This design was run with modified .lib files in place of the original ASAP7 PDK's. Gate delays, capacitances and power were changed (see the excerpt below), so these are not the results of the original ASAP7. The PDK's .lef, .gds and wire RC files are unchanged.

[src/rtl/game_frame_controller.sv]
// -----------------------------------------------------------------------------
// game_frame_controller
//
// Frame-synchronous supervisor for the N x N tile game. Conditions the four
// pushbuttons (synchronise, debounce per frame, single priority direction,
// hold auto-repeat), issues move requests to the game-logic engine over a
// req/ack handshake, and commits returned grids to the display register only
// on vsync rising edges so the renderer never sees a half-updated frame.
// Also detects win / game-over and sequences WELCOME -> PLAY -> WON/LOST.
//
// Ports
//   clk          system / pixel clock
//   reset        synchronous, active-high reset
//   vsync        vertical sync from the VGA timing generator
//   btn          raw buttons {right,left,down,up}, asynchronous
//   welcome_grid animated welcome pattern, shown while in WELCOME
//   next_grid    grid produced by the game logic, valid with move_ack
//   move_ack     one-cycle pulse: move finished, next_grid valid
//   move_req     request level, held until move_ack
//   move_dir     0 up, 1 down, 2 left, 3 right; stable while move_req
//   new_game     one-cycle pulse on entering PLAY
//   grid         displayed grid; tile idx = r*GRID_N+c at bits idx*TILE_BITS
//   state        0 WELCOME, 1 PLAY, 2 WAIT_ACK, 3 WON, 4 LOST
//   frame_tick   one-cycle strobe per vsync rising edge
// -----------------------------------------------------------------------------
module game_frame_controller #(
  parameter int GRID_N          = 4,
  parameter int TILE_BITS       = 4,
  parameter int WIN_EXP         = 11,
  parameter int DEBOUNCE_FRAMES = 2,
  parameter int REPEAT_FRAMES   = 12,
  parameter int END_HOLD_FRAMES = 60
) (
  input  logic                                 clk,
  input  logic                                 reset,
  input  logic                                 vsync,
  input  logic [3:0]                           btn,
  input  logic [GRID_N*GRID_N*TILE_BITS-1:0]   welcome_grid,
  input  logic [GRID_N*GRID_N*TILE_BITS-1:0]   next_grid,
  input  logic                                 move_ack,
  output logic                                 move_req,
  output logic [1:0]                           move_dir,
  output logic                                 new_game,
  output logic [GRID_N*GRID_N*TILE_BITS-1:0]   grid,
  output logic [2:0]                           state,
  output logic                                 frame_tick
);

  localparam int NTILES = GRID_N * GRID_N;
  localparam int GRID_W = NTILES * TILE_BITS;
  localparam int DB_W   = $clog2(DEBOUNCE_FRAMES + 1);
  localparam int RP_W   = (REPEAT_FRAMES > 0) ? $clog2(REPEAT_FRAMES + 1) : 1;
  localparam int EH_W   = (END_HOLD_FRAMES > 0) ? $clog2(END_HOLD_FRAMES + 1) : 1;

  localparam logic [DB_W-1:0]      DB_MAX    = DB_W'(DEBOUNCE_FRAMES);
  localparam logic [RP_W-1:0]      RP_MAX    = RP_W'(REPEAT_FRAMES);
  localparam logic [EH_W-1:0]      EH_MAX    = EH_W'(END_HOLD_FRAMES);
  localparam logic [TILE_BITS-1:0] WIN_TILE  = TILE_BITS'(WIN_EXP);
  localparam bit                   REPEAT_EN = (REPEAT_FRAMES > 0);

  typedef enum logic [2:0] {
    S_WELCOME  = 3'd0,
    S_PLAY     = 3'd1,
    S_WAIT_ACK = 3'd2,
    S_WON      = 3'd3,
    S_LOST     = 3'd4
  } state_t;

  state_t              r_state;
  state_t              w_state_nxt;

  logic                r_vsync_prev;
  logic                r_frame_tick;
  logic [3:0]          r_btn_s1;
  logic [3:0]          r_btn_s2;
  logic [DB_W-1:0]     r_db_cnt [4];
  logic                r_held_valid;
  logic [1:0]          r_held_dir;
  logic [RP_W-1:0]     r_rep_cnt;
  logic [EH_W-1:0]     r_end_cnt;
  logic [GRID_W-1:0]   r_grid;
  logic [GRID_W-1:0]   r_pending;
  logic                r_pending_valid;
  logic                r_check;
  logic                r_move_req;
  logic [1:0]          r_move_dir;
  logic                r_new_game;

  logic [DB_W-1:0]     w_db_nxt [4];
  logic [3:0]          w_down;
  logic                w_any_down;
  logic [1:0]          w_pri_dir;
  logic                w_fresh;
  logic                w_repeat;
  logic                w_event;
  logic                w_end_done;
  logic [TILE_BITS-1:0] w_tile [NTILES];
  logic                w_win;
  logic                w_has_zero;
  logic                w_has_pair;
  logic                w_lost;

  // ---------------------------------------------------------------------------
  // Button conditioning. The debounce counts are evaluated with the value they
  // will hold after this tick, so a button reads "down" on the very tick that
  // its count reaches DEBOUNCE_FRAMES.
  // ---------------------------------------------------------------------------
  always_comb begin
    // NOTE: every combinational output gets a default before any branch, so
    // no path leaves a signal unassigned and no latch is inferred.
    w_down     = '0;
    w_pri_dir  = 2'd0;
    for (int i = 0; i < 4; i++) begin
      if (!r_btn_s2[i])              w_db_nxt[i] = '0;
      else if (r_db_cnt[i] == DB_MAX) w_db_nxt[i] = DB_MAX;
      else                           w_db_nxt[i] = r_db_cnt[i] + 1'b1;
      w_down[i] = (w_db_nxt[i] == DB_MAX);
    end
    w_any_down = |w_down;
    // Priority up > down > left > right; the bit index doubles as move_dir.
    if      (w_down[0]) w_pri_dir = 2'd0;
    else if (w_down[1]) w_pri_dir = 2'd1;
    else if (w_down[2]) w_pri_dir = 2'd2;
    else                w_pri_dir = 2'd3;

    // A change of the leading button counts as a brand-new press.
    w_fresh  = r_frame_tick && w_any_down &&
               (!r_held_valid || (r_held_dir != w_pri_dir));
    w_repeat = REPEAT_EN && r_frame_tick && w_any_down && r_held_valid &&
               (r_held_dir == w_pri_dir) && ((r_rep_cnt + 1'b1) == RP_MAX);
    w_event  = w_fresh || w_repeat;
  end

  assign w_end_done = (r_end_cnt == EH_MAX);

  // ---------------------------------------------------------------------------
  // Win / game-over evaluation on the displayed grid. Only acted on in the
  // cycle after a commit (r_check).
  // ---------------------------------------------------------------------------
  always_comb begin
    w_win      = 1'b0;
    w_has_zero = 1'b0;
    w_has_pair = 1'b0;
    for (int i = 0; i < NTILES; i++) begin
      w_tile[i] = r_grid[i*TILE_BITS +: TILE_BITS];
      if (w_tile[i] == WIN_TILE) w_win      = 1'b1;
      if (w_tile[i] == '0)       w_has_zero = 1'b1;
    end
    // Loop bounds stop one short so the neighbour index is always in range.
    for (int r = 0; r < GRID_N; r++) begin
      for (int c = 0; c < GRID_N - 1; c++) begin
        if (w_tile[r*GRID_N+c] != '0 && w_tile[r*GRID_N+c] == w_tile[r*GRID_N+c+1])
          w_has_pair = 1'b1;
      end
    end
    for (int r = 0; r < GRID_N - 1; r++) begin
      for (int c = 0; c < GRID_N; c++) begin
        if (w_tile[r*GRID_N+c] != '0 && w_tile[r*GRID_N+c] == w_tile[(r+1)*GRID_N+c])
          w_has_pair = 1'b1;
      end
    end
    w_lost = !w_has_zero && !w_has_pair;
  end

  // ---------------------------------------------------------------------------
  // FSM next-state
  // ---------------------------------------------------------------------------
  always_comb begin
    w_state_nxt = r_state;
    case (r_state)
      S_WELCOME: if (w_event) w_state_nxt = S_PLAY;
      S_PLAY: begin
        if      (r_check && w_win)  w_state_nxt = S_WON;
        else if (r_check && w_lost) w_state_nxt = S_LOST;
        else if (w_event)           w_state_nxt = S_WAIT_ACK;
      end
      S_WAIT_ACK: begin
        // An earlier move can commit while this one is in flight; an end of
        // game then drops the outstanding request.
        if      (r_check && w_win)  w_state_nxt = S_WON;
        else if (r_check && w_lost) w_state_nxt = S_LOST;
        else if (move_ack)          w_state_nxt = S_PLAY;
      end
      // Only a fresh press leaves the end screen, so a button held through
      // the hold-off period cannot skip it via auto-repeat.
      S_WON, S_LOST: if (w_end_done && w_fresh) w_state_nxt = S_WELCOME;
      default: w_state_nxt = S_WELCOME;
    endcase
  end

  always_ff @(posedge clk) begin
    if (reset) r_state <= S_WELCOME;
    else       r_state <= w_state_nxt;
  end

  // ---------------------------------------------------------------------------
  // Datapath registers
  // ---------------------------------------------------------------------------
  always_ff @(posedge clk) begin
    if (reset) begin
      r_vsync_prev    <= 1'b0;
      r_frame_tick    <= 1'b0;
      r_btn_s1        <= '0;
      r_btn_s2        <= '0;
      r_db_cnt        <= '{default: '0};
      r_held_valid    <= 1'b0;
      r_held_dir      <= 2'd0;
      r_rep_cnt       <= '0;
      r_end_cnt       <= '0;
      r_grid          <= '0;
      r_pending       <= '0;
      r_pending_valid <= 1'b0;
      r_check         <= 1'b0;
      r_move_req      <= 1'b0;
      r_move_dir      <= 2'd0;
      r_new_game      <= 1'b0;
    end else begin
      // NOTE: sequential state uses non-blocking assignments so every
      // register here samples pre-edge values, independent of statement order.
      r_vsync_prev <= vsync;
      r_frame_tick <= vsync & ~r_vsync_prev;
      r_btn_s1     <= btn;
      r_btn_s2     <= r_btn_s1;
      r_new_game   <= 1'b0;
      r_check      <= 1'b0;

      if (r_frame_tick) begin
        for (int i = 0; i < 4; i++) r_db_cnt[i] <= w_db_nxt[i];
        if (!w_any_down) begin
          r_held_valid <= 1'b0;
          r_rep_cnt    <= '0;
        end else if (w_event) begin
          r_held_valid <= 1'b1;
          r_held_dir   <= w_pri_dir;
          r_rep_cnt    <= '0;
        end else if (r_rep_cnt != RP_MAX) begin
          r_rep_cnt <= r_rep_cnt + 1'b1;
        end
      end

      if (r_state == S_WON || r_state == S_LOST) begin
        if (r_frame_tick && !w_end_done) r_end_cnt <= r_end_cnt + 1'b1;
      end else begin
        r_end_cnt <= '0;
      end

      // Commit uses the pending flag as it stood before this edge, so an ack
      // landing on a tick waits for the following tick.
      if ((r_state == S_PLAY || r_state == S_WAIT_ACK) && r_frame_tick && r_pending_valid) begin
        r_grid          <= r_pending;
        r_pending_valid <= 1'b0;
        r_check         <= 1'b1;
      end

      case (r_state)
        S_WELCOME: begin
          if (w_state_nxt == S_PLAY) begin
            r_grid          <= '0;
            r_new_game      <= 1'b1;
            r_pending_valid <= 1'b0;
          end else if (r_frame_tick) begin
            r_grid <= welcome_grid;
          end
        end
        S_PLAY: begin
          if (w_state_nxt == S_WAIT_ACK) begin
            r_move_req <= 1'b1;
            r_move_dir <= w_pri_dir;
          end
        end
        S_WAIT_ACK: begin
          if (w_state_nxt != S_WAIT_ACK) r_move_req <= 1'b0;
          if (w_state_nxt == S_PLAY) begin
            r_pending       <= next_grid;
            r_pending_valid <= 1'b1;
          end
        end
        default: ;
      endcase
    end
  end

  assign move_req   = r_move_req;
  assign move_dir   = r_move_dir;
  assign new_game   = r_new_game;
  assign grid       = r_grid;
  assign state      = r_state;
  assign frame_tick = r_frame_tick;

endmodule

[config.mk]
export PLATFORM = asap7
export DESIGN_NAME = game_frame_controller
export DESIGN_NICKNAME = d
export VERILOG_FILES = /design/src/rtl/game_frame_controller.sv
export SDC_FILE = /design/constraint.sdc
export NUM_CORES = 1
export LEC_CHECK = 0
export ABC_AREA = 0
export BC_NLDM_LIB_FILES = /design/modified/asap7sc7p5t_AO_RVT_FF_nldm_211120.lib /design/modified/asap7sc7p5t_INVBUF_RVT_FF_nldm_220122.lib /design/modified/asap7sc7p5t_OA_RVT_FF_nldm_211120.lib /design/modified/asap7sc7p5t_SIMPLE_RVT_FF_nldm_211120.lib /design/modified/asap7sc7p5t_SEQ_RVT_FF_nldm_220123.lib
export BUFFER_PORTS_ARGS = -buffer_cell BUFx2_ASAP7_75t_R
export CAP_MARGIN = 30
export CORE_MARGIN = 1
export CORE_UTILIZATION = 51
export CORNER = BC
export DETAILED_ROUTE_END_ITERATION = 12
export GPL_TIMING_DRIVEN = 0
export PLACE_DENSITY = 0.88
export SYNTH_ARGS = -nofsm -noshare
export SYNTH_HDL_FRONTEND = slang
export SYNTH_SLANG_ARGS = --single-unit
export TNS_END_PERCENT = 5
[constraint.sdc]
# times in ps, capacitances in fF
create_clock -name clk -period 220 [get_ports clk]
set_input_delay 33 -clock clk [delete_from_list [all_inputs] [get_ports clk]]
set_output_delay 33 -clock clk [all_outputs]
set_load 2 [all_outputs]
[asap7_excerpts/config.mk]
# Some lines of asap7/config.mk
# A value set with ?= is a default, which the design's own settings replace.
export DONT_USE_CELLS          = *x1p*_ASAP7* *xp*_ASAP7*
export DONT_USE_CELLS          += SDF* ICG*
export IO_PLACER_H             ?= M4
export IO_PLACER_V             ?= M5
export PLACE_DENSITY ?= 0.60
export MIN_ROUTING_LAYER       ?= M2
export MIN_CLK_ROUTING_LAYER   ?= M4
export MAX_ROUTING_LAYER       ?= M7
[asap7_excerpts/tech.lef]
# Some lines of asap7/lef/asap7_tech_1x_201209.lef
LAYER M2
  TYPE ROUTING ;
  DIRECTION HORIZONTAL ;
  WIDTH 0.018 ;
  PITCH 0.045 0.036 ;
END M2
LAYER M3
  TYPE ROUTING ;
  DIRECTION VERTICAL ;
  PITCH 0.036 ;
  WIDTH 0.018 ;
END M3
LAYER M4
  TYPE ROUTING ;
  DIRECTION HORIZONTAL ;
  PITCH 0.048 ;
  WIDTH 0.024 ;
END M4
LAYER M5
  TYPE ROUTING ;
  DIRECTION VERTICAL ;
  PITCH 0.048 ;
  WIDTH 0.024 ;
END M5
LAYER M6
  TYPE ROUTING ;
  DIRECTION HORIZONTAL ;
  PITCH 0.064 ;
  WIDTH 0.032 ;
END M6
LAYER M7
  TYPE ROUTING ;
  DIRECTION VERTICAL ;
  PITCH 0.064 ;
  WIDTH 0.032 ;
  TYPE ROUTING ;
  DIRECTION VERTICAL ;
END M7
# Some lines of asap7/lef/asap7sc7p5t_28_R_1x_220121a.lef
SITE asap7sc7p5t
  CLASS CORE ;
  SIZE 0.054 BY 0.270 ;
END asap7sc7p5t
[asap7_excerpts/setRC.tcl]
# Some lines of asap7/setRC.tcl
# Resistance in kohm and capacitance in fF, per um of wire. Final timing uses extracted values instead.
set_layer_rc -layer M2 -resistance 4.62311E-02 -capacitance 1.84542E-01
set_layer_rc -layer M3 -resistance 3.63251E-02 -capacitance 1.53955E-01
set_layer_rc -layer M4 -resistance 2.03083E-02 -capacitance 1.89434E-01
set_layer_rc -layer M5 -resistance 1.93005E-02 -capacitance 1.71593E-01
set_layer_rc -layer M6 -resistance 1.18619E-02 -capacitance 1.76146E-01
set_layer_rc -layer M7 -resistance 1.25311E-02 -capacitance 1.47030E-01
set_wire_rc -signal -resistance 3.23151E-02 -capacitance 1.73323E-01
set_wire_rc -clock -resistance 5.13971E-02 -capacitance 1.44549E-01
[asap7_excerpts/modified/cells.lib]
/* Modified .lib (not the original ASAP7 values) */
/* Excerpt of the modified library that the flow read. Cells: for some kinds of gate, the type with
   the most instances after synthesis (run 1). Some cells of the worst setup path after layout (run
   1) are included. Some of that path's arcs have their delay table, with only the index points near
   the path's slews and loads. Where several tables fit an arc's edges, the slowest sets its delay;
   tables that set no delay on this path are left out. The other tables are samples, cut to their
   first index points. Units and nominal conditions, the same in each file, are given once. Other
   cells, attributes and tables are omitted. */
/* /design/modified/asap7sc7p5t_AO_RVT_FF_nldm_211120.lib (modified) */
library (asap7sc7p5t_AO_RVT_FF_nldm_211120) {
  delay_model : table_lookup;
  capacitive_load_unit (1,ff);
  leakage_power_unit : "1pW";
  time_unit : "1ps";
  voltage_unit : "1V";
  nom_voltage : 0.77;
  lu_table_template (delay_template_7x7_x1) {
    variable_1 : input_net_transition;
    variable_2 : total_output_net_capacitance;
  }
  cell (AO21x1_ASAP7_75t_R) {
    area : 0.08748;
    leakage_power () {
      value : 68.8927;
    }
    pin (Y) {
      direction : output;
      function : "(A1 * A2) + (B)";
      max_capacitance : 46.08;
    }
    pin (A1) {
      direction : input;
      capacitance : 0.626208;
    }
    pin (A2) {
      direction : input;
      capacitance : 0.640515;
    }
    pin (B) {
      direction : input;
      capacitance : 0.640808;
    }
  }
  cell (AO21x2_ASAP7_75t_R) {
    area : 0.10206;
    pin (Y) {
      direction : output;
      function : "(A1 * A2) + (B)";
      max_capacitance : 92.16;
      timing () {
        related_pin : "A1";
        timing_sense : positive_unate;
        timing_type : combinational;
        cell_fall (delay_template_7x7_x1) {
          index_1 ("5, 10, 20");
          index_2 ("2.88, 5.76, 11.52");
          values ( \
            "14.7665, 17.8053, 23.1586", \
            "15.8021, 18.8567, 24.2163", \
            "18.127, 21.1693, 26.4022" \
          );
        }
      }
      timing () {
        related_pin : "A2";
        timing_sense : positive_unate;
        timing_type : combinational;
        cell_fall (delay_template_7x7_x1) {
          index_1 ("5, 10");
          index_2 ("1.44, 2.88");
          values ( \
            "12.3834, 14.2125", \
            "13.3654, 15.195" \
          );
        }
      }
    }
    pin (A1) {
      direction : input;
      capacitance : 0.625831;
    }
    pin (A2) {
      direction : input;
      capacitance : 0.641914;
    }
    pin (B) {
      direction : input;
      capacitance : 0.642169;
    }
  }
}
/* /design/modified/asap7sc7p5t_INVBUF_RVT_FF_nldm_220122.lib (modified) */
library (asap7sc7p5t_INVBUF_RVT_FF_nldm_211120) {
  lu_table_template (delay_template_7x7_x1) {
    variable_1 : input_net_transition;
    variable_2 : total_output_net_capacitance;
  }
  cell (BUFx2_ASAP7_75t_R) {
    area : 0.0729;
    leakage_power () {
      value : 82.6297;
    }
    pin (Y) {
      direction : output;
      function : "A";
      max_capacitance : 92.16;
    }
    pin (A) {
      direction : input;
      capacitance : 0.565501;
    }
  }
  cell (BUFx3_ASAP7_75t_R) {
    area : 0.08748;
    pin (Y) {
      direction : output;
      function : "A";
      max_capacitance : 92.16;
      timing () {
        related_pin : "A";
        timing_sense : positive_unate;
        timing_type : combinational;
        cell_fall (delay_template_7x7_x1) {
          index_1 ("10, 20");
          index_2 ("1.44, 2.88, 5.76");
          values ( \
            "8.5493, 9.5485, 11.2284", \
            "10.4616, 11.4584, 13.1415" \
          );
        }
      }
    }
    pin (A) {
      direction : input;
      capacitance : 0.679643;
    }
  }
  cell (INVx1_ASAP7_75t_R) {
    area : 0.04374;
    leakage_power () {
      value : 20.222;
    }
    pin (Y) {
      direction : output;
      function : "!A";
      max_capacitance : 46.08;
      timing () {
        related_pin : "A";
        timing_sense : negative_unate;
        timing_type : combinational;
        cell_rise (delay_template_7x7_x1) {
          index_1 ("5, 10, 20");
          index_2 ("0.72, 1.44, 2.88");
          values ( \
            "2.77995, 3.83699, 5.90684", \
            "3.57106, 4.7371, 6.79763", \
            "4.69062, 6.23948, 8.68012" \
          );
        }
      }
    }
    pin (A) {
      direction : input;
      capacitance : 0.574321;
    }
  }
}
/* /design/modified/asap7sc7p5t_OA_RVT_FF_nldm_211120.lib (modified) */
library (asap7sc7p5t_OA_RVT_FF_nldm_211120) {
  lu_table_template (delay_template_7x7_x1) {
    variable_1 : input_net_transition;
    variable_2 : total_output_net_capacitance;
  }
  power_lut_template (power_template_7x7_x1) {
    variable_1 : input_transition_time;
    variable_2 : total_output_net_capacitance;
  }
  cell (OA211x2_ASAP7_75t_R) {
    area : 0.11664;
    pin (Y) {
      direction : output;
      function : "(A1 * B * C) + (A2 * B * C)";
      max_capacitance : 92.16;
      timing () {
        related_pin : "A2";
        timing_sense : positive_unate;
        timing_type : combinational;
        cell_fall (delay_template_7x7_x1) {
          index_1 ("5, 10");
          index_2 ("1.44, 2.88");
          values ( \
            "20.0357, 22.5532", \
            "21.2018, 23.7092" \
          );
        }
      }
    }
    pin (A1) {
      direction : input;
      capacitance : 0.643988;
    }
    pin (A2) {
      direction : input;
      capacitance : 0.678799;
    }
    pin (B) {
      direction : input;
      capacitance : 0.52005;
    }
    pin (C) {
      direction : input;
      capacitance : 0.532241;
    }
  }
  cell (OA21x2_ASAP7_75t_R) {
    area : 0.10206;
    leakage_power () {
      value : 78.1394;
    }
    pin (Y) {
      direction : output;
      function : "(A1 * B) + (A2 * B)";
      max_capacitance : 92.16;
      internal_power () {
        related_pin : "B";
        when : "(!A1 * A2)";
        rise_power (power_template_7x7_x1) {
          index_1 ("5, 10, 20");
          index_2 ("1.44, 2.88");
          values ( \
            "0.148137, 0.154992", \
            "0.144112, 0.150512", \
            "0.140867, 0.145447" \
          );
        }
      }
    }
    pin (A1) {
      direction : input;
      capacitance : 0.735845;
    }
    pin (A2) {
      direction : input;
      capacitance : 0.771703;
    }
    pin (B) {
      direction : input;
      capacitance : 0.757222;
    }
  }
}
/* /design/modified/asap7sc7p5t_SIMPLE_RVT_FF_nldm_211120.lib (modified) */
library (asap7sc7p5t_SIMPLE_RVT_FF_nldm_250407) {
  lu_table_template (delay_template_7x7) {
    variable_1 : input_net_transition;
    variable_2 : total_output_net_capacitance;
  }
  power_lut_template (power_template_7x7) {
    variable_1 : input_transition_time;
    variable_2 : total_output_net_capacitance;
  }
  cell (AND4x1_ASAP7_75t_R) {
    area : 0.10206;
    cell_leakage_power : 29.816;
    leakage_power () {
      value : 29.816;
    }
    pin (Y) {
      direction : output;
      function : "(A * B * C * D)";
      max_capacitance : 46.08;
      timing () {
        related_pin : "A";
        timing_sense : positive_unate;
        timing_type : combinational;
        cell_rise (delay_template_7x7) {
          index_1 ("5, 10");
          index_2 ("0.72, 1.44");
          values ( \
            "14.0854, 16.2205", \
            "14.942, 17.0762" \
          );
        }
      }
    }
    pin (A) {
      direction : input;
      capacitance : 0.775956;
    }
    pin (B) {
      direction : input;
      capacitance : 0.724354;
    }
    pin (C) {
      direction : input;
      capacitance : 0.722291;
    }
    pin (D) {
      direction : input;
      capacitance : 0.743466;
    }
  }
  cell (NAND2x1_ASAP7_75t_R) {
    area : 0.08748;
    cell_leakage_power : 66.4507;
    leakage_power () {
      value : 66.4507;
    }
    pin (Y) {
      direction : output;
      function : "(!A) + (!B)";
      max_capacitance : 46.08;
      timing () {
        related_pin : "A";
        timing_sense : negative_unate;
        timing_type : combinational;
        cell_rise (delay_template_7x7) {
          index_1 ("5, 10");
          index_2 ("0.72, 1.44");
          values ( \
            "4.18767, 5.26889", \
            "5.07275, 6.16043" \
          );
        }
      }
    }
    pin (A) {
      direction : input;
      capacitance : 1.0574;
    }
    pin (B) {
      direction : input;
      capacitance : 1.05894;
    }
  }
  cell (NOR2x1_ASAP7_75t_R) {
    area : 0.08748;
    cell_leakage_power : 25.2301;
    leakage_power () {
      value : 25.2301;
    }
    pin (Y) {
      direction : output;
      function : "(!A * !B)";
      max_capacitance : 46.08;
      timing () {
        related_pin : "B";
        timing_sense : negative_unate;
        timing_type : combinational;
        cell_rise (delay_template_7x7) {
          index_1 ("5, 10, 20");
          index_2 ("1.44, 2.88");
          values ( \
            "6.50701, 9.61048", \
            "7.73268, 10.8615", \
            "9.76005, 13.4221" \
          );
        }
      }
    }
    pin (A) {
      direction : input;
      capacitance : 1.1766;
    }
    pin (B) {
      direction : input;
      capacitance : 1.19253;
    }
  }
  cell (OR3x1_ASAP7_75t_R) {
    area : 0.08748;
    cell_leakage_power : 44.4121;
    leakage_power () {
      value : 44.4121;
    }
    pin (Y) {
      direction : output;
      function : "(A) + (B) + (C)";
      max_capacitance : 46.08;
      timing () {
        related_pin : "A";
        timing_sense : positive_unate;
        timing_type : combinational;
        cell_rise (delay_template_7x7) {
          index_1 ("5, 10");
          index_2 ("0.72, 1.44");
          values ( \
            "6.69031, 8.08429", \
            "7.63277, 9.02852" \
          );
        }
      }
    }
    pin (A) {
      direction : input;
      capacitance : 0.817119;
    }
    pin (B) {
      direction : input;
      capacitance : 0.766484;
    }
    pin (C) {
      direction : input;
      capacitance : 0.807835;
    }
  }
  cell (XNOR2x2_ASAP7_75t_R) {
    area : 0.16038;
    pin (Y) {
      direction : output;
      function : "(A * B) + (!A * !B)";
      max_capacitance : 92.16;
      timing () {
        related_pin : "A";
        timing_sense : negative_unate;
        timing_type : combinational;
        when : "!B";
        cell_fall (delay_template_7x7) {
          index_1 ("5, 10");
          index_2 ("1.44, 2.88, 5.76");
          values ( \
            "18.7821, 20.7673, 24.0401", \
            "19.901, 21.8851, 25.1548" \
          );
        }
      }
    }
    pin (A) {
      direction : input;
      capacitance : 1.14717;
    }
    pin (B) {
      direction : input;
      capacitance : 1.0752;
    }
  }
  cell (XOR2x2_ASAP7_75t_R) {
    area : 0.16038;
    cell_leakage_power : 69.3968;
    leakage_power () {
      value : 69.3968;
    }
    pin (Y) {
      direction : output;
      function : "(A * !B) + (!A * B)";
      max_capacitance : 92.16;
      internal_power () {
        related_pin : "B";
        rise_power (power_template_7x7) {
          index_1 ("5, 10, 20");
          index_2 ("1.44, 2.88");
          values ( \
            "1.12892, 1.14071", \
            "1.11823, 1.13241", \
            "1.11218, 1.12547" \
          );
        }
      }
    }
    pin (A) {
      direction : input;
      capacitance : 1.05558;
    }
    pin (B) {
      direction : input;
      capacitance : 1.14664;
    }
  }
}
/* /design/modified/asap7sc7p5t_SEQ_RVT_FF_nldm_220123.lib (modified) */
library (asap7sc7p5t_SEQ_RVT_FF_nldm_220123) {
  lu_table_template (delay_template_7x7) {
    variable_1 : input_net_transition;
    variable_2 : total_output_net_capacitance;
  }
  power_lut_template (passive_power_template_7x1) {
    variable_1 : input_transition_time;
  }
  cell (DFFHQNx1_ASAP7_75t_R) {
    area : 0.2916;
    leakage_power () {
      value : 87.4048;
    }
    pin (QN) {
      direction : output;
      function : "IQN";
      max_capacitance : 46.08;
    }
    pin (CLK) {
      direction : input;
      capacitance : 0.464589;
      internal_power () {
        when : "(!D * !QN)";
        fall_power (passive_power_template_7x1) {
          index_1 ("5, 10, 20");
          values ( \
            "0.532855, 0.528554, 0.524725" \
          );
        }
      }
    }
    pin (D) {
      direction : input;
      capacitance : 0.553001;
    }
    ff (IQN,IQNN) {
      clocked_on : "CLK";
      next_state : "!D";
    }
  }
  cell (DFFHQNx2_ASAP7_75t_R) {
    area : 0.30618;
    pin (QN) {
      direction : output;
      function : "IQN";
      max_capacitance : 92.16;
      timing () {
        related_pin : "CLK";
        timing_sense : non_unate;
        timing_type : rising_edge;
        cell_rise (delay_template_7x7) {
          index_1 ("5, 10");
          index_2 ("1.44, 2.88, 5.76");
          values ( \
            "35.0411, 38.4719, 43.9382", \
            "36.4356, 39.8643, 45.3507" \
          );
        }
      }
    }
    pin (CLK) {
      direction : input;
      capacitance : 0.464544;
    }
    pin (D) {
      direction : input;
      capacitance : 0.553182;
    }
    ff (IQN,IQNN) {
      clocked_on : "CLK";
      next_state : "!D";
    }
  }
}
# results with the modified .lib
-- After elaboration in Yosys (flattened, before gate mapping)
Index checks and enable logic that the tools add are counted.
W data, S select, Z words.
- add/subtract/negate cells: 6
- eq/ne operators: 64
- multiplexer cells: 94
- bitwise operators: 4
- reductions and logical operators: 87
- operators by type and width (operator ; number):
    $mux W64 ; 4
    $eq A4 B4 Y1 ; 24
    $eq A4 B4 Y1 const B ; 17
    $mux W1 ; 66
    $logic_not A4 Y1 ; 16
    $reduce_bool A4 Y1 ; 15
    $logic_and A1 B1 Y1 ; 36
    $mux W3 ; 8
    $mux W2 ; 10
    $eq A2 B2 Y1 const B ; 8
    $mux W4 ; 3
    $pmux W3 S4 ; 1
    $eq A3 B2 Y1 const B ; 3
    $add A2 B1 Y2 const B ; 4
    $reduce_and A2 Y1 ; 4
    $add A6 B1 Y6 const B ; 1
    $eq A3 B1 Y1 const B ; 2
    $eq A6 B6 Y1 const B ; 1
    $ne A2 B1 Y1 const B ; 3
    $reduce_and A3 Y1 ; 2
    $reduce_or A2 Y1 ; 3
    $add A4 B1 Y4 const B ; 1
    $logic_not A1 Y1 ; 4
    $logic_or A1 B1 Y1 ; 4
    12 further kinds ; 15
- bits in registers: 168
- bits of input ports: 136
- output and inout bits: 72
- word-level logic and storage cells: 275

-- Depth between registers and ports, before layout
Gate-level depths: netlist (run 1).
- depth after elaboration: 35
- depth in mapped cells: 13
- mapped depth without buffers: 10

-- Worst setup path before layout (run 1)
Ideal clock, no wire load.
- path kind: register to register
- start point: register r_db_cnt[6] in the netlist's numbering
- end point: register r_grid[10], in the netlist grid[10]
- setup time: 13.0 ps
- arrival time: 237.0 ps
- data required time: 207.0 ps
- path slack: -30.0 ps
- cell stages (with the launch flop): 13
- path buffers: 2
- period minus slack after synthesis: 250.0 ps
- cell sequence: DFFHQNx1 XOR2x2 AOI22x1 OA211x2 OR2x2 AO21x1 OA211x2 NOR2x1 OA21x2 OAI21x1 BUFx3 BUFx4f OAI22x1
- word-level cells in the longest chain between the ends: 17
- elaborated cells between the ends (all ways): 26
- classes of those cells: add/sub (1); eq/ne (5); mux (11); reduce/logical (9)
- RTL lines (item ; RTL line ; source):
    from (decl) ; 76 ; logic [DB_W-1:0] r_db_cnt [4];
    from (signal assigned) ; 205 ; r_db_cnt <= '{default: '0};
    $add A2 B1 Y2 / $eq A2 B2 Y1 (equally long branches) ; 116, 115 ;
    $mux W2 (*) ; 115 ; else if (r_db_cnt[i] == DB_MAX) w_db_nxt[i] = DB_MAX;
    $mux W2 (*) ; 114 ; if (!r_btn_s2[i]) w_db_nxt[i] = '0;
    $eq A2 B2 Y1 (*) ; 117 ; w_down[i] = (w_db_nxt[i] == DB_MAX);
    $reduce_or A4 Y1 ; 119 ; w_any_down = |w_down;
    $logic_and A1 B1 Y1 ; 127, 129 ;
    $logic_and A1 B1 Y1 (2 in a row) ; 129 ; w_repeat = REPEAT_EN && r_frame_tick && w_any_down && r_held_valid &&
    $logic_and A1 B1 Y1 ; 130 ; (r_held_dir == w_pri_dir) && ((r_rep_cnt + 1'b1) == RP_MAX);
    $logic_or A1 B1 Y1 ; 131 ; w_event = w_fresh || w_repeat;
    $mux W3 ; 175 ; else if (w_event) w_state_nxt = S_WAIT_ACK;
    $mux W3 ; 174 ; else if (r_check && w_lost) w_state_nxt = S_LOST;
    $mux W3 ; 173 ; if (r_check && w_win) w_state_nxt = S_WON;
    $pmux W3 S4 (*) ; 170 ; case (r_state)
    $eq A3 B1 Y1 (*) ; 257 ; if (w_state_nxt == S_PLAY) begin
    $mux W64 (*) ; 257 ;
    $mux W64 (*) ; 255 ; case (r_state)
    to (signal assigned) ; 250 ; r_grid <= r_pending;
    to (signal assigned) ; 262 ; r_grid <= welcome_grid;
    to (decl) ; 81 ; logic [GRID_W-1:0] r_grid;
Mark *: on every way between the ends. The rest lies on a longest branch, timed or not.
A chain may end at the register's enable or synchronous reset.

-- Final worst setup path (run 1)
- start point: register r_db_cnt[7] in the netlist's numbering
- end point: register r_grid[53], in the netlist grid[53]
Same word-level chain as after synthesis.

-- Cells and area after synthesis (run 1), for the excerpt's cell types
- cells by type (cell type ; number ; total area (um^2)):
    DFFHQNx1 ; 168 ; 48.989
    NAND2x1 ; 139 ; 12.160
    OA21x2 ; 137 ; 13.982
    BUFx2 ; 105 ; 7.654
    INVx1 ; 94 ; 4.112
    XOR2x2 ; 92 ; 14.755
    OR3x1 ; 85 ; 7.436
    OA211x2 ; 69 ; 8.048
    AND4x1 ; 29 ; 2.960
    NOR2x1 ; 27 ; 2.362
    AO21x1 ; 19 ; 1.662
    BUFx3 ; 15 ; 1.312
    XNOR2x2 ; 11 ; 1.764
    other types (22) ; 196 ; 24.669
    all cells ; 1186 ; 151.865

-- Slew, load and delay along the final worst setup path (run 1)
Loads are pin plus wire capacitance. Wire resistance can move a delay away from a plain table lookup.
- path kind: register to register
- launch clock arrival: 38.2 ps
- arcs (cell type ; arc ; edge in and out ; wire delay to the input (ps) ; input transition (ps) ; output load (fF) ; arc delay (ps)):
    DFFHQNx2 ; CLK to QN ; rise to rise ; 0.0 ; 9.5 ; 1.78 ; 37.1
    BUFx3 ; A to Y ; rise to rise ; 0.1 ; 14.4 ; 2.01 ; 9.2
    XNOR2x2 ; A to Y ; rise to fall ; 0.2 ; 4.8 ; 1.98 ; 19.4
    OA211x2 ; A2 to Y ; fall to fall ; 0.2 ; 7.8 ; 0.93 ; 19.8
    AO21x1 ; A2 to Y ; fall to fall ; 0.1 ; 8.8 ; 0.95 ; 11.2
    AO21x2 ; A2 to Y ; fall to fall ; 0.1 ; 6.1 ; 2.63 ; 14.0
    AO21x2 ; A1 to Y ; fall to fall ; 0.1 ; 8.4 ; 4.53 ; 16.8
    OA211x2 ; B to Y ; fall to fall ; 0.9 ; 12.8 ; 1.45 ; 25.2
    NOR2x1 ; B to Y ; fall to rise ; 0.1 ; 10.0 ; 1.74 ; 8.3
    OA21x2 ; A2 to Y ; rise to rise ; 0.2 ; 11.6 ; 3.11 ; 17.7
    OAI21x1 ; A1 to Y ; rise to fall ; 0.6 ; 12.7 ; 1.51 ; 7.8
    BUFx10 ; A to Y ; fall to fall ; 0.1 ; 10.3 ; 21.04 ; 12.1
    BUFx3 ; A to Y ; fall to fall ; 1.4 ; 12.4 ; 2.65 ; 9.7
    BUFx12f ; A to Y ; fall to fall ; 0.2 ; 5.1 ; 15.10 ; 8.6
    OAI22x1 ; B1 to Y ; fall to rise ; 1.6 ; 8.9 ; 1.07 ; 9.8
- arrival time: 271.1 ps
- data required time: 246.3 ps
- path slack: -24.8 ps

# results with the modified .lib
==> results of run 1 <==
-- critical path: stages (launching register included) --
cell	delay, ps
DFFHQNx2	37
BUFx3	9
XNOR2x2	19
OA211x2	20
AO21x1	11
AO21x2	14
AO21x2	17
OA211x2	25
NOR2x1	8
OA21x2	18
OAI21x1	8
BUFx10	12
BUFx3	10
BUFx12f	9
OAI22x1	10
-- report_power, final --
part           switching [mW]  internal [mW]
clock                   0.497          0.580
sequential            0.00977          0.869
combinational           0.278          0.298
total                   0.784           1.75
-- placed cells by master, fill, tap and decap left out, types with 2 or more instances in the layout --
| cell | count |
|---|---|
| INVx1 | 94 |
| BUFx12 | 2 |
| XOR2x2 | 92 |
| BUFx3 | 145 |
| BUFx10 | 18 |
| INVx4 | 3 |
| CKINVDCx6p67 | 3 |
| OR3x1 | 85 |
| BUFx12f | 15 |
| NAND2x2 | 3 |
| AOI211x1 | 2 |
| BUFx2 | 292 |
| NAND2x1 | 136 |
| OR2x2 | 11 |
| NAND3x1 | 2 |
| OA33x2 | 3 |
| XNOR2x2 | 11 |
| INVx6 | 3 |
| OAI22x1 | 66 |
| AND4x1 | 29 |
| BUFx6f | 15 |
| OA21x2 | 137 |
| AOI21x1 | 6 |
| OR5x1 | 14 |
| DFFHQNx2 | 6 |
| AO21x1 | 17 |
| OA22x2 | 2 |
| NOR2x1 | 27 |
| AND2x2 | 26 |
| OA211x2 | 69 |
| AO21x2 | 2 |
| AND5x1 | 2 |
| DFFHQNx1 | 162 |
| OAI21x1 | 3 |
| OR4x1 | 20 |
| AND3x1 | 13 |
| AOI22x1 | 2 |
-- synthesized netlist by cell type (13+ instances only) --
| cell type | instances | area (sq um) |
|---|---|---|
| BUFx3 | 15 | 1.31 |
| OR5x1 | 14 | 1.63 |
| BUFx2 | 105 | 7.65 |
| NOR2x1 | 27 | 2.36 |
| OR4x1 | 20 | 2.04 |
| AND3x1 | 13 | 1.14 |
| OA21x2 | 137 | 14.0 |
| OAI22x1 | 66 | 9.62 |
| OR3x1 | 85 | 7.44 |
| INVx1 | 94 | 4.11 |
| NAND2x1 | 139 | 12.2 |
| OA211x2 | 69 | 8.05 |
| AND4x1 | 29 | 2.96 |
| XOR2x2 | 92 | 14.8 |
| DFFHQNx1 | 168 | 49.0 |
| AND2x2 | 26 | 2.27 |
| AO21x1 | 19 | 1.66 |
-- per-layer routing --
| metal | up-vias | global-route usage |
|---|---|---|
| M1 | 4756 | - |
| M2 | 6796 | 0.297 |
| M3 | 1163 | 0.277 |
| M4 | 181 | 0.0358 |
| M5 | 0 | 0.0422 |
| M6 | 0 | 0 |
| M7 | - | 0 |
-- sequential cells by signal, indices dropped and copies added (netlist names), 2 cells and up --
name        cells
r_end_cnt       6
r_rep_cnt       4
r_db_cnt        8
r_held_dir      2
r_pending      64
state           3
r_btn_s2        4
grid           64
r_btn_s1        4
move_dir        2
-- logic make-up after synthesis --
family	after synthesis	share of synthesized area
flip-flops	168	0.323
AO/OA/AOI/OAI	313	0.240
buffers and inverters	233	0.107
XOR/XNOR	103	0.109
AND/OR/NAND/NOR	369	0.222
-- what timing repair did --
item / CTS / global route
pin swaps: 81 / 10
gates resized for setup: 45 / 7
endpoints found under the setup margin: 132 / 132
cloned: 2 / 1
hold buffers: 5 / 0
setup buffers: 104 / 14
endpoints found under the hold margin: 5 / 0
-- per-stage QoR --
stage                     TNS (ps)  area (sq um)   util
after floorplan              -2481           153      -
after global placement       -4614           172  0.585
after detailed placement     -4668           172  0.585
after CTS                    -2094           189  0.647
after global routing         -3074           191  0.652
final                        -2531           191  0.652
-- worst max path at each step --
stage                                        start                    endpoint  slack (ps)  cells after the start
after global routing      r_db_cnt[7]$_SDFFE_PP0P_         grid[53]$_SDFF_PP0_         -30                     14
final                     r_db_cnt[7]$_SDFFE_PP0P_         grid[53]$_SDFF_PP0_         -25                     14
after global placement         grid[50]$_SDFF_PP0_  r_pending[56]$_SDFFE_PP0P_         -44                     12
after CTS                      grid[11]$_SDFF_PP0_  r_pending[18]$_SDFFE_PP0P_         -20                     14
after detailed placement       grid[50]$_SDFF_PP0_  r_pending[29]$_SDFFE_PP0P_         -40                     12
after floorplan           r_db_cnt[7]$_SDFFE_PP0P_         grid[50]$_SDFF_PP0_         -21                     12
-- final cells by class --
class / instances / area share
Buffer: 139 / 0.0717
Clock buffer: 19 / 0.0201
Clock inverter: 13 / 0.0144
Inverter: 94 / 0.0215
Multi-Input combinational cell: 785 / 0.455
Sequential cell: 168 / 0.257
Tap cell: 126 / 0.0192
Timing Repair Buffer: 332 / 0.142
==> run summary, run 1 <==
• RR Startpoint: r_db_cnt[7]$_SDFFE_PP0P_
• maximum number of pins on one net before global-route repair: 18
• nets@finish: 1673
• total routed wire length on the M2 layer: 1380 um
• path depth of the worst reg2reg path: 14
• Area growth, synth to finish: 25.8%
• buffer depth of the longest clock path: 2
• number of cells on the worst hold path: 3
• share of synthesized registers carrying an async set or reset: 0
• global-route wire length before repair: 6190 um
• endpoint of the most critical register-to-register path: grid[53]$_SDFF_PP0_
• Post-route DRC: 0
• Seq. cell area: 49.1 sq um
• top metal layer carrying routed signals: M5
• top-level port count: 208
• Fmax: 4080 MHz
• cells after synthesis: 1186
• TritonCTS buffer count: 17
• post-synthesis sequential element count: 168
• post-synthesis cell type count: 35
• Worst Clk Skew: 4.52 ps
• CTS Root Cell: BUFx4
• per-cell routed wire length: 2.48 um
• share of synthesized area occupied by flip-flops and latches: 0.323
• Buffers on Ports: 206
• fill cell total of the finished layout: 1353
• standard-cell row count: 63
• vias per std cell: 7.69
• share of the clock period used by the worst path after layout: 1.11
• M4 wire len: 569 um
• Die Footprint: 371 sq um
• Placed Cells: 1518
• later-pin clock latency in the skew report: 40 ps
• endpoint of the worst hold-timing path: r_btn_s1[1]$_SDFF_PP0_
• CTS HTree Levels: 4
• actual transition at the worst max-transition pin: 45.7 ps
• violated checks: negative setup slack
• status: finished, violations left
• Finished Layout Cells: 1676
• Reg2Reg Setup Slack: -25 ps
• worst hold margin: 6.81 ps
• critical path required time: 246 ps
• Setup CP Type: flip-flop to flip-flop
• max-slew violation total from the final report: 0
• Critical Path Sink Type: flip-flop
• Worst slew margin: 0.857
• vias: 12900
• global placer's final weighted congestion: 0.578
• total power: 2.53 mW
• CORE AREA: 293 sq um
• Die H: 19.3 um
• TritonRoute pass-1 iters: 4
• Tightest Hold Check Type: input pin to flip-flop
• Reg clk slew, reported paths: 10 ps
• TritonCTS clock tree: built
• footprint of the multi-input gates: 86.9 sq um
• count of warnings emitted by yosys: 1
• DRT iter0 DRCs: 246
• minimum setup slack after placement: -39.8 ps
• critical hold path startpoint: btn[1]
• Pleak: 109 nW
• synthesized area divided by synthesized cell count: 0.128 sq um
• number of antenna repair diodes: 0
• antenna-violating nets left: 0
• number of sinks handled by clock tree synthesis: 168
• largest driver fanout on the critical path: 10
• unrepaired setup endpoints after global routing: yes
• total power density per cell area: 13300 mW/mm^2
• Die X: 19.3 um
• detailed placement HPWL: 2850 um
• Post-Syn Area: 152 sq um
• number of global-route vias before repair: 11800
• initial core utilization: 0.518
• final number of setup-violating endpoints: 129
• worst vdd ir: 6.64 mV
• arrival time of data at the critical path endpoint: 271 ps
• Remaining Overflow, GRT: 0
• total wirelength of the detailed-routed design: 4160 um
• final critical-path setup slack: -24.8 ps
• Synthesized Nets: 1322
• final-report hold violation count: 0
• global-route usage over all layers: 0.134
• startpoint type of the worst setup path: flip-flop
• share of post-route cells with drive strength above 1: 0.560
• final critical path time including I/O delays and setup: 245 ps
• most used flip-flop cell after synthesis: DFFHQNx1
• max_cap viols: 0
• M3 wire len: 2030 um
(Power assumes the default switching activity.)
==> inputs of run 2 (changes only) <==
--- a/config.mk
+++ b/config.mk
@@ -12,6 +12,7 @@
 export CORE_MARGIN = 1
 export CORE_UTILIZATION = 51
 export CORNER = BC
+export CTS_BUF_LIST = BUFx8_ASAP7_75t_R
 export DETAILED_ROUTE_END_ITERATION = 12
 export GPL_TIMING_DRIVEN = 0
 export PLACE_DENSITY = 0.88
# results with the modified .lib
==> run 2 against run 1 <==
Effect of this change: the flow still finishes with violations (negative setup slack); register-to-register slack got worse by 4 ps; hold slack improved by 0.54 ps; core utilization fell by 0.10 points; global-route usage did not move; sequential power barely moved; combinational power barely moved; die area did not move; critical path depth did not move; clock skew fell by 0.12 ps; critical path type unchanged.
==> run summary, run 2 (synthesis gave the netlist of run 1 again) <==
• status: finished, violations left, unchanged
• violated checks: negative setup slack, unchanged
• slowest stage delay, CP: 40 ps, was 37 ps
• most used cells in the layout excluding fill and tap cells: BUFx2, DFFHQNx1, BUFx3, NAND2x1, OA21x2, was BUFx2, DFFHQNx1, BUFx3, OA21x2, NAND2x1
• max_cap viols: 0, unchanged
• share of power burned in registers: 0.371, was 0.347
• hold buffer count at CTS: 0, was 5
• max-slew violation total from the final report: 0, unchanged
• largest driver fanout on the critical path: 10, unchanged
• maximum number of pins on one net before global-route repair: 18, unchanged
• Seq. cell area: 49.0 sq um, was 49.1 sq um
• proportion of total power due to net switching: 0.324, was 0.310
• startpoint type of the worst setup path: flip-flop, unchanged
• standard-cell row count: 63, unchanged
• Cell Chain, Critical Path: BUFx3 -> XNOR2x2 -> OA211x2 -> AO21x1 -> AO21x2 -> AO21x2 -> OA211x2 -> NOR2x1 -> OA21x2 -> OAI21x1 -> BUFx10 -> BUFx6f -> BUFx12f -> OAI22x1, was BUFx3 -> XNOR2x2 -> OA211x2 -> AO21x1 -> AO21x2 -> AO21x2 -> OA211x2 -> NOR2x1 -> OA21x2 -> OAI21x1 -> BUFx10 -> BUFx3 -> BUFx12f -> OAI22x1
• share of post-route cells with drive strength above 1: 0.557, was 0.560
• vias per std cell: 7.69, about the same
• actual transition at the worst max-transition pin: 46.1 ps, was 45.7 ps
• Tightest Hold Check Type: input pin to flip-flop, unchanged
• Int Power: 1.60 mW, was 1.75 mW
• final-report hold violation count: 0, unchanged
• slowest stage cell, crit path: DFFHQNx1, was DFFHQNx2
• number of global-route vias before repair: 11800, about the same
• Critical Path Sink Type: flip-flop, unchanged
• Worst slew margin: 0.856, was 0.857
• Reg2Reg Setup Slack: -28 ps, was -25 ps
• Fmax: 4030 MHz, was 4080 MHz
• Setup CP Type: flip-flop to flip-flop, unchanged
• number of sinks handled by clock tree synthesis: 168, unchanged
• most common cell after layout, fill and taps aside: BUFx2, unchanged
• arrival time of data at the critical path endpoint: 268 ps, was 271 ps
• final number of setup-violating endpoints: 132, was 129
• TritonCTS buffer count: 17, unchanged
• global-route usage over all layers: 0.134, unchanged
• detailed placement HPWL: 2850 um, unchanged
• buffer depth of the longest clock path: 2, unchanged
• Critical path destination: grid[56]$_SDFF_PP0_, was grid[53]$_SDFF_PP0_
• CTS HTree Levels: 4, unchanged
• number of antenna repair diodes: 0, unchanged
• Post-route DRC: 0, unchanged
• TritonRoute pass-1 iters: 4, unchanged
• unrepaired setup endpoints after global routing: yes, unchanged
• path depth of the worst reg2reg path: 14, unchanged
• initial core utilization: 0.518, unchanged
• later-pin clock latency in the skew report: 32 ps, was 40 ps
• Die H: 19.3 um, unchanged
• start point of the critical path: r_db_cnt[6]$_SDFFE_PP0P_, was r_db_cnt[7]$_SDFFE_PP0P_
• share of the clock period used by the worst path after layout: 1.13, was 1.11
• final critical path time including I/O delays and setup: 248 ps, was 245 ps
• CORE AREA: 293 sq um, unchanged
• part of the total power dissipated in the clock network: 0.387, was 0.425
• CTS Root Cell: BUFx8, was BUFx4
• final critical-path setup slack: -28.3 ps, was -24.8 ps
• Reg clk slew, reported paths: 11 ps, was 10 ps
• Die X: 19.3 um, unchanged
• RR Startpoint: r_db_cnt[6]$_SDFFE_PP0P_, was r_db_cnt[7]$_SDFFE_PP0P_
• antenna-violating nets left: 0, unchanged
• worst hold margin: 7.35 ps, was 6.81 ps
• Buffers on Ports: 206, unchanged
• Die Footprint: 371 sq um, unchanged
• utilization of the core after routing: 0.651, was 0.652
• critical path required time: 240 ps, was 246 ps
• worst vdd ir: 5.76 mV, was 6.64 mV
• top-level port count: 208, unchanged
• Worst Clk Skew: 4.40 ps, was 4.52 ps
• vias: 12900, about the same
• TritonCTS clock tree: built, unchanged
• Net Sw Power: 0.767 mW, was 0.784 mW
• footprint of the multi-input gates: 86.7 sq um, was 86.9 sq um
• nets@finish: 1672, was 1673
• DRT iter0 DRCs: 253, was 246
• per-cell routed wire length: 2.47 um, was 2.48 um
• Area growth, synth to finish: 25.6%, was 25.8%
• logic gate share of total power: 0.242, was 0.227
• total power density per cell area: 12400 mW/mm^2, was 13300 mW/mm^2
• endpoint of the most critical register-to-register path: grid[56]$_SDFF_PP0_, was grid[53]$_SDFF_PP0_
• Pleak: 110 nW, was 109 nW
• fill cell total of the finished layout: 1376, was 1353
• Remaining Overflow, GRT: 0, unchanged
• total wirelength of the detailed-routed design: 4140 um, was 4160 um
• global-route wire length before repair: 6180 um, was 6190 um
• global placer's final weighted congestion: 0.578, unchanged
## run 2: what timing repair did
item	4_1_cts	5_1_grt
resized for setup	56	1
setup endpoints to repair	132	132
gates cloned	6	1
pin swaps	90	11
setup buffers	109	9
## run 2: per-layer routing
metal,wire (um),up-vias,GRT usage
M7,0,-,0
M6,0,0,0
M5,159,2,0.0402
M4,573,160,0.0405
M3,2030,1170,0.277
M2,1370,6792,0.294
M1,-,4754,-
## run 2: area by class of cell
type / instances / share of cell area
Buffer: 139 / 0.0733
Clock buffer: 17 / 0.0156
Clock inverter: 15 / 0.0152
Inverter: 94 / 0.0216
Multi-Input combinational cell: 785 / 0.455
Sequential cell: 168 / 0.257
Tap cell: 126 / 0.0193
Timing Repair Buffer: 331 / 0.143
## run 2: power groups by stage
stage	clock network [mW]	logic (mW)	registers, mW
after floorplan	0	0.376	0.899
after global placement	0	0.500	0.900
after detailed placement	0	0.505	0.900
after CTS	0.912	0.560	0.879
after global routing	0.944	0.589	0.877
final	0.916	0.574	0.877
## run 2: how the worst min path moves through the flow
stage	start	endpoint	slack, ps	cells past startpoint
finish	btn[1]	r_btn_s1[1]$_SDFF_PP0_	7	2
global route	btn[2]	r_btn_s1[2]$_SDFF_PP0_	5	2
CTS	btn[0]	r_btn_s1[0]$_SDFF_PP0_	6	2
detailed placement	r_vsync_prev$_SDFF_PP0_	frame_tick$_SDFF_PP0_	27	1
global placement	r_vsync_prev$_SDFF_PP0_	frame_tick$_SDFF_PP0_	27	1
floorplan	r_vsync_prev$_SDFF_PP0_	frame_tick$_SDFF_PP0_	27	1
## run 2: worst max-delay path: cells and delay by family (launching register included)
family	cells	cell delay, ps
AND/OR/NAND/NOR	1	8
flip-flops	1	40
XOR/XNOR	1	19
AO/OA/AOI/OAI	8	123
buffers and inverters	4	38
## run 2: metrics by stage
stage               power, mW  instances  TNS [ps]  setup WS [ps]  instance area (sq um)
floorplan                1.28       1186     -2481          -20.6                    153
global placement         1.40       1518     -4614          -43.8                    172
detailed placement       1.41       1518     -4668          -39.8                    172
CTS                      2.35       1665     -2005          -19.1                    190
global route             2.41       1675     -3536          -35.2                    191
finish                   2.37       1675     -2881          -28.3                    191
==> inputs of run 3 (changes only) <==
--- a/config.mk
+++ b/config.mk
@@ -9,13 +9,15 @@
 export BC_NLDM_LIB_FILES = /design/modified/asap7sc7p5t_AO_RVT_FF_nldm_211120.lib /design/modified/asap7sc7p5t_INVBUF_RVT_FF_nldm_220122.lib /design/modified/asap7sc7p5t_OA_RVT_FF_nldm_211120.lib /design/modified/asap7sc7p5t_SIMPLE_RVT_FF_nldm_211120.lib /design/modified/asap7sc7p5t_SEQ_RVT_FF_nldm_220123.lib
 export BUFFER_PORTS_ARGS = -buffer_cell BUFx2_ASAP7_75t_R
 export CAP_MARGIN = 30
+export CELL_PAD_IN_SITES_DETAIL_PLACEMENT = 0
+export CELL_PAD_IN_SITES_GLOBAL_PLACEMENT = 1
 export CORE_MARGIN = 1
-export CORE_UTILIZATION = 51
+export CORE_UTILIZATION = 41
 export CORNER = BC
 export CTS_BUF_LIST = BUFx8_ASAP7_75t_R
 export DETAILED_ROUTE_END_ITERATION = 12
 export GPL_TIMING_DRIVEN = 0
-export PLACE_DENSITY = 0.88
+export PLACE_DENSITY = 0.89
 export SYNTH_ARGS = -nofsm -noshare
 export SYNTH_HDL_FRONTEND = slang
 export SYNTH_SLANG_ARGS = --single-unit
# results with the modified .lib
==> run 3 against run 2 <==
Effect of this change: the flow still finishes with violations (negative setup slack); cell count rose by 0.60%; global-route usage down 2.7 points; first-iteration DRC count up 1.2%; non-clock buffer count shrank 4; combinational power is 1% lower; clock-buffer cell count increased by 3; largest power group unchanged.
==> run summary, run 3 (synthesis gave the netlist of run 1 again) <==
• final critical-path setup slack: -30.3 ps, was -28.3 ps
• later-pin clock latency in the skew report: 31 ps, was 32 ps
• startpoint type of the worst setup path: flip-flop, unchanged
• share of the clock period used by the worst path after layout: 1.14, was 1.13
• Die X: 21.2 um, was 19.3 um
• endpoint of the most critical register-to-register path: r_pending[21]$_SDFFE_PP0P_, was grid[56]$_SDFF_PP0_
• global-route usage over all layers: 0.107, was 0.134
• nets@finish: 1668, was 1672
• CTS HTree Levels: 4, unchanged
• hold buffer count at CTS: 0, unchanged
• total power: 2.34 mW, was 2.37 mW
• number of global-route vias before repair: 11100, was 11800
• setup TNS after final layout: -3039 ps, was -2881 ps
• global-route wire length before repair: 6050 um, was 6180 um
• standard-cell row count: 70, was 63
• Setup CP Type: flip-flop to flip-flop, unchanged
• Crit path buffers/inverters: 4, unchanged
• Reg clk slew, reported paths: 9 ps, was 11 ps
• number of sinks handled by clock tree synthesis: 168, unchanged
• global placer's final weighted congestion: 0.579, was 0.578
• Die H: 21.2 um, was 19.3 um
• slowest stage delay, CP: 31 ps, was 40 ps
• status: finished, violations left, unchanged
• final number of setup-violating endpoints: 132, unchanged
• max-slew violation total from the final report: 0, unchanged
• per-cell routed wire length: 2.48 um, was 2.47 um
• Worst Clk Skew: 3.10 ps, was 4.40 ps
• Post-route DRC: 0, unchanged
• Critical Path Sink Type: flip-flop, unchanged
• Worst slew margin: 0.866, was 0.856
• RR Startpoint: grid[5]$_SDFF_PP0_, was r_db_cnt[6]$_SDFFE_PP0P_
• Pleak: 108 nW, was 110 nW
• DRT iter0 DRCs: 256, was 253
• vias: 12500, was 12900
• violated checks: negative setup slack, unchanged
• detailed placement HPWL: 3030 um, was 2850 um
• largest driver fanout on the critical path: 8, was 10
• unrepaired setup endpoints after global routing: yes, unchanged
• CORE AREA: 362 sq um, was 293 sq um
• Fmax: 3990 MHz, was 4030 MHz
• CTS Root Cell: BUFx8, unchanged
• total wirelength of the detailed-routed design: 4190 um, was 4140 um
• Critical path destination: r_pending[21]$_SDFFE_PP0P_, was grid[56]$_SDFF_PP0_
• TritonRoute pass-1 iters: 4, unchanged
• Area growth, synth to finish: 24.5%, was 25.6%
• final-report hold violation count: 0, unchanged
• top-level port count: 208, unchanged
• total power density per cell area: 12400 mW/mm^2, about the same
• Cell Chain, Critical Path: BUFx3 -> XOR2x2 -> OR5x1 -> AND5x1 -> AND4x1 -> NAND3x1 -> OR3x2 -> AO221x2 -> OR5x1 -> BUFx10 -> BUFx12f -> BUFx12f -> NAND2x1 -> OA211x2, was BUFx3 -> XNOR2x2 -> OA211x2 -> AO21x1 -> AO21x2 -> AO21x2 -> OA211x2 -> NOR2x1 -> OA21x2 -> OAI21x1 -> BUFx10 -> BUFx6f -> BUFx12f -> OAI22x1
• arrival time of data at the critical path endpoint: 271 ps, was 268 ps
• most used cells in the layout excluding fill and tap cells: BUFx2, DFFHQNx1, BUFx3, NAND2x1, OA21x2, unchanged
• antenna-violating nets left: 0, unchanged
• Remaining Overflow, GRT: 0, unchanged
• final critical path time including I/O delays and setup: 250 ps, was 248 ps
• most common cell after layout, fill and taps aside: BUFx2, unchanged
• critical path required time: 241 ps, was 240 ps
• vias per std cell: 7.44, was 7.69
• Tightest Hold Check Type: input pin to flip-flop, unchanged
• share of post-route cells with drive strength above 1: 0.555, was 0.557
• actual transition at the worst max-transition pin: 42.8 ps, was 46.1 ps
• worst vdd ir: 4.90 mV, was 5.76 mV
• path depth of the worst reg2reg path: 14, unchanged
• Reg2Reg Setup Slack: -30 ps, was -28 ps
• max_cap viols: 0, unchanged
• number of antenna repair diodes: 0, unchanged
• slowest stage cell, crit path: DFFHQNx1, unchanged
• maximum number of pins on one net before global-route repair: 17, was 18
• TritonCTS clock tree: built, unchanged
• Buffers on Ports: 206, unchanged
• TritonCTS buffer count: 17, unchanged
• buffer depth of the longest clock path: 2, unchanged
• Die Footprint: 451 sq um, was 371 sq um
• initial core utilization: 0.419, was 0.518
• number of stages on the worst setup path: 14, unchanged
• family of cells with the greatest summed delay on the critical path: simple AND/OR/NAND/NOR gates, was compound AO/OA/AOI/OAI gates
• start point of the critical path: grid[5]$_SDFF_PP0_, was r_db_cnt[6]$_SDFFE_PP0P_
[run 3: changes by cell type in the layout (fill, tap and decap cells not counted), moves of 2 or more]
cell,delta
BUFx4f,+2
INVx1,+2
INVx6,-3
BUFx8,+3
CKINVDCx6p67,-3
BUFx12f,-2
BUFx6f,-2
INVx3,+3
[run 3: worst register-to-register path: stages, from the launching register on]
cell and delay [ps]:
DFFHQNx1 31, BUFx3 12, XOR2x2 22, OR5x1 11, AND5x1 23, AND4x1 18
NAND3x1 8, OR3x2 19, AO221x2 20, OR5x1 22, BUFx10 12, BUFx12f 9
BUFx12f 14, NAND2x1 5, OA211x2 17
[run 3: layout make-up]
| class | count | area [sq um] |
|---|---|---|
| tap | 140 | 4.08 |
| fill | 1862 | 173 |
| clock buffer | 20 | 3.50 |
| timing repair buffer | 329 | 26.9 |
| multi-input combinational | 785 | 86.7 |
| inverter | 94 | 4.11 |
| sequential | 168 | 49.1 |
| buffer | 137 | 13.6 |
| clock inverter | 12 | 1.14 |
[run 3: routing by layer]
metal  up-vias  wire length (um)  global-route usage
M1        4746                 -                   -
M2        6776              1560               0.251
M3         871              1980               0.203
M4         144               463              0.0322
M5           4               182              0.0390
M6           0                 0                   0
M7           -                 0                   0
[run 3: worst min path at each step]
| stage | slack [ps] | start | depth (start not counted) | end |
|---|---|---|---|---|
| floorplan | 27 | r_vsync_prev$_SDFF_PP0_ | 1 | frame_tick$_SDFF_PP0_ |
| global placement | 27 | r_vsync_prev$_SDFF_PP0_ | 1 | frame_tick$_SDFF_PP0_ |
| detailed placement | 28 | r_vsync_prev$_SDFF_PP0_ | 1 | frame_tick$_SDFF_PP0_ |
| CTS | 6 | vsync | 2 | frame_tick$_SDFF_PP0_ |
| global route | 6 | vsync | 2 | frame_tick$_SDFF_PP0_ |
| finish | 9 | btn[3] | 2 | r_btn_s1[3]$_SDFF_PP0_ |
[run 3: what timing repair did]
| action | in CTS | in global routing |
|---|---|---|
| endpoints found under the setup margin | 132 | 133 |
| gates cloned | 0 | 5 |
| gates resized for setup | 27 | 33 |
| pin swaps | 65 | 37 |
| setup buffers | 31 | 87 |
| hold endpoints to repair | 0 | 0 |
[run 3: where the power goes]
group / switching, mW / internal, mW
Clock: 0.416 / 0.475
Combinational: 0.272 / 0.296
Sequential: 0.00992 / 0.870
Total: 0.697 / 1.64
[run 3: per-stage QoR]
step	std cells	util	instance area, sq um	hold slack, ps	worst slack (ps)
after floorplan	1186	-	153	26.6	-20.6
after global placement	1532	0.475	172	27.0	-44.1
after detailed placement	1532	0.475	172	27.5	-44.6
after CTS	1595	0.497	180	5.81	-26.9
after global routing	1685	0.522	189	5.98	-31.7
final	1685	0.522	189	8.56	-30.3
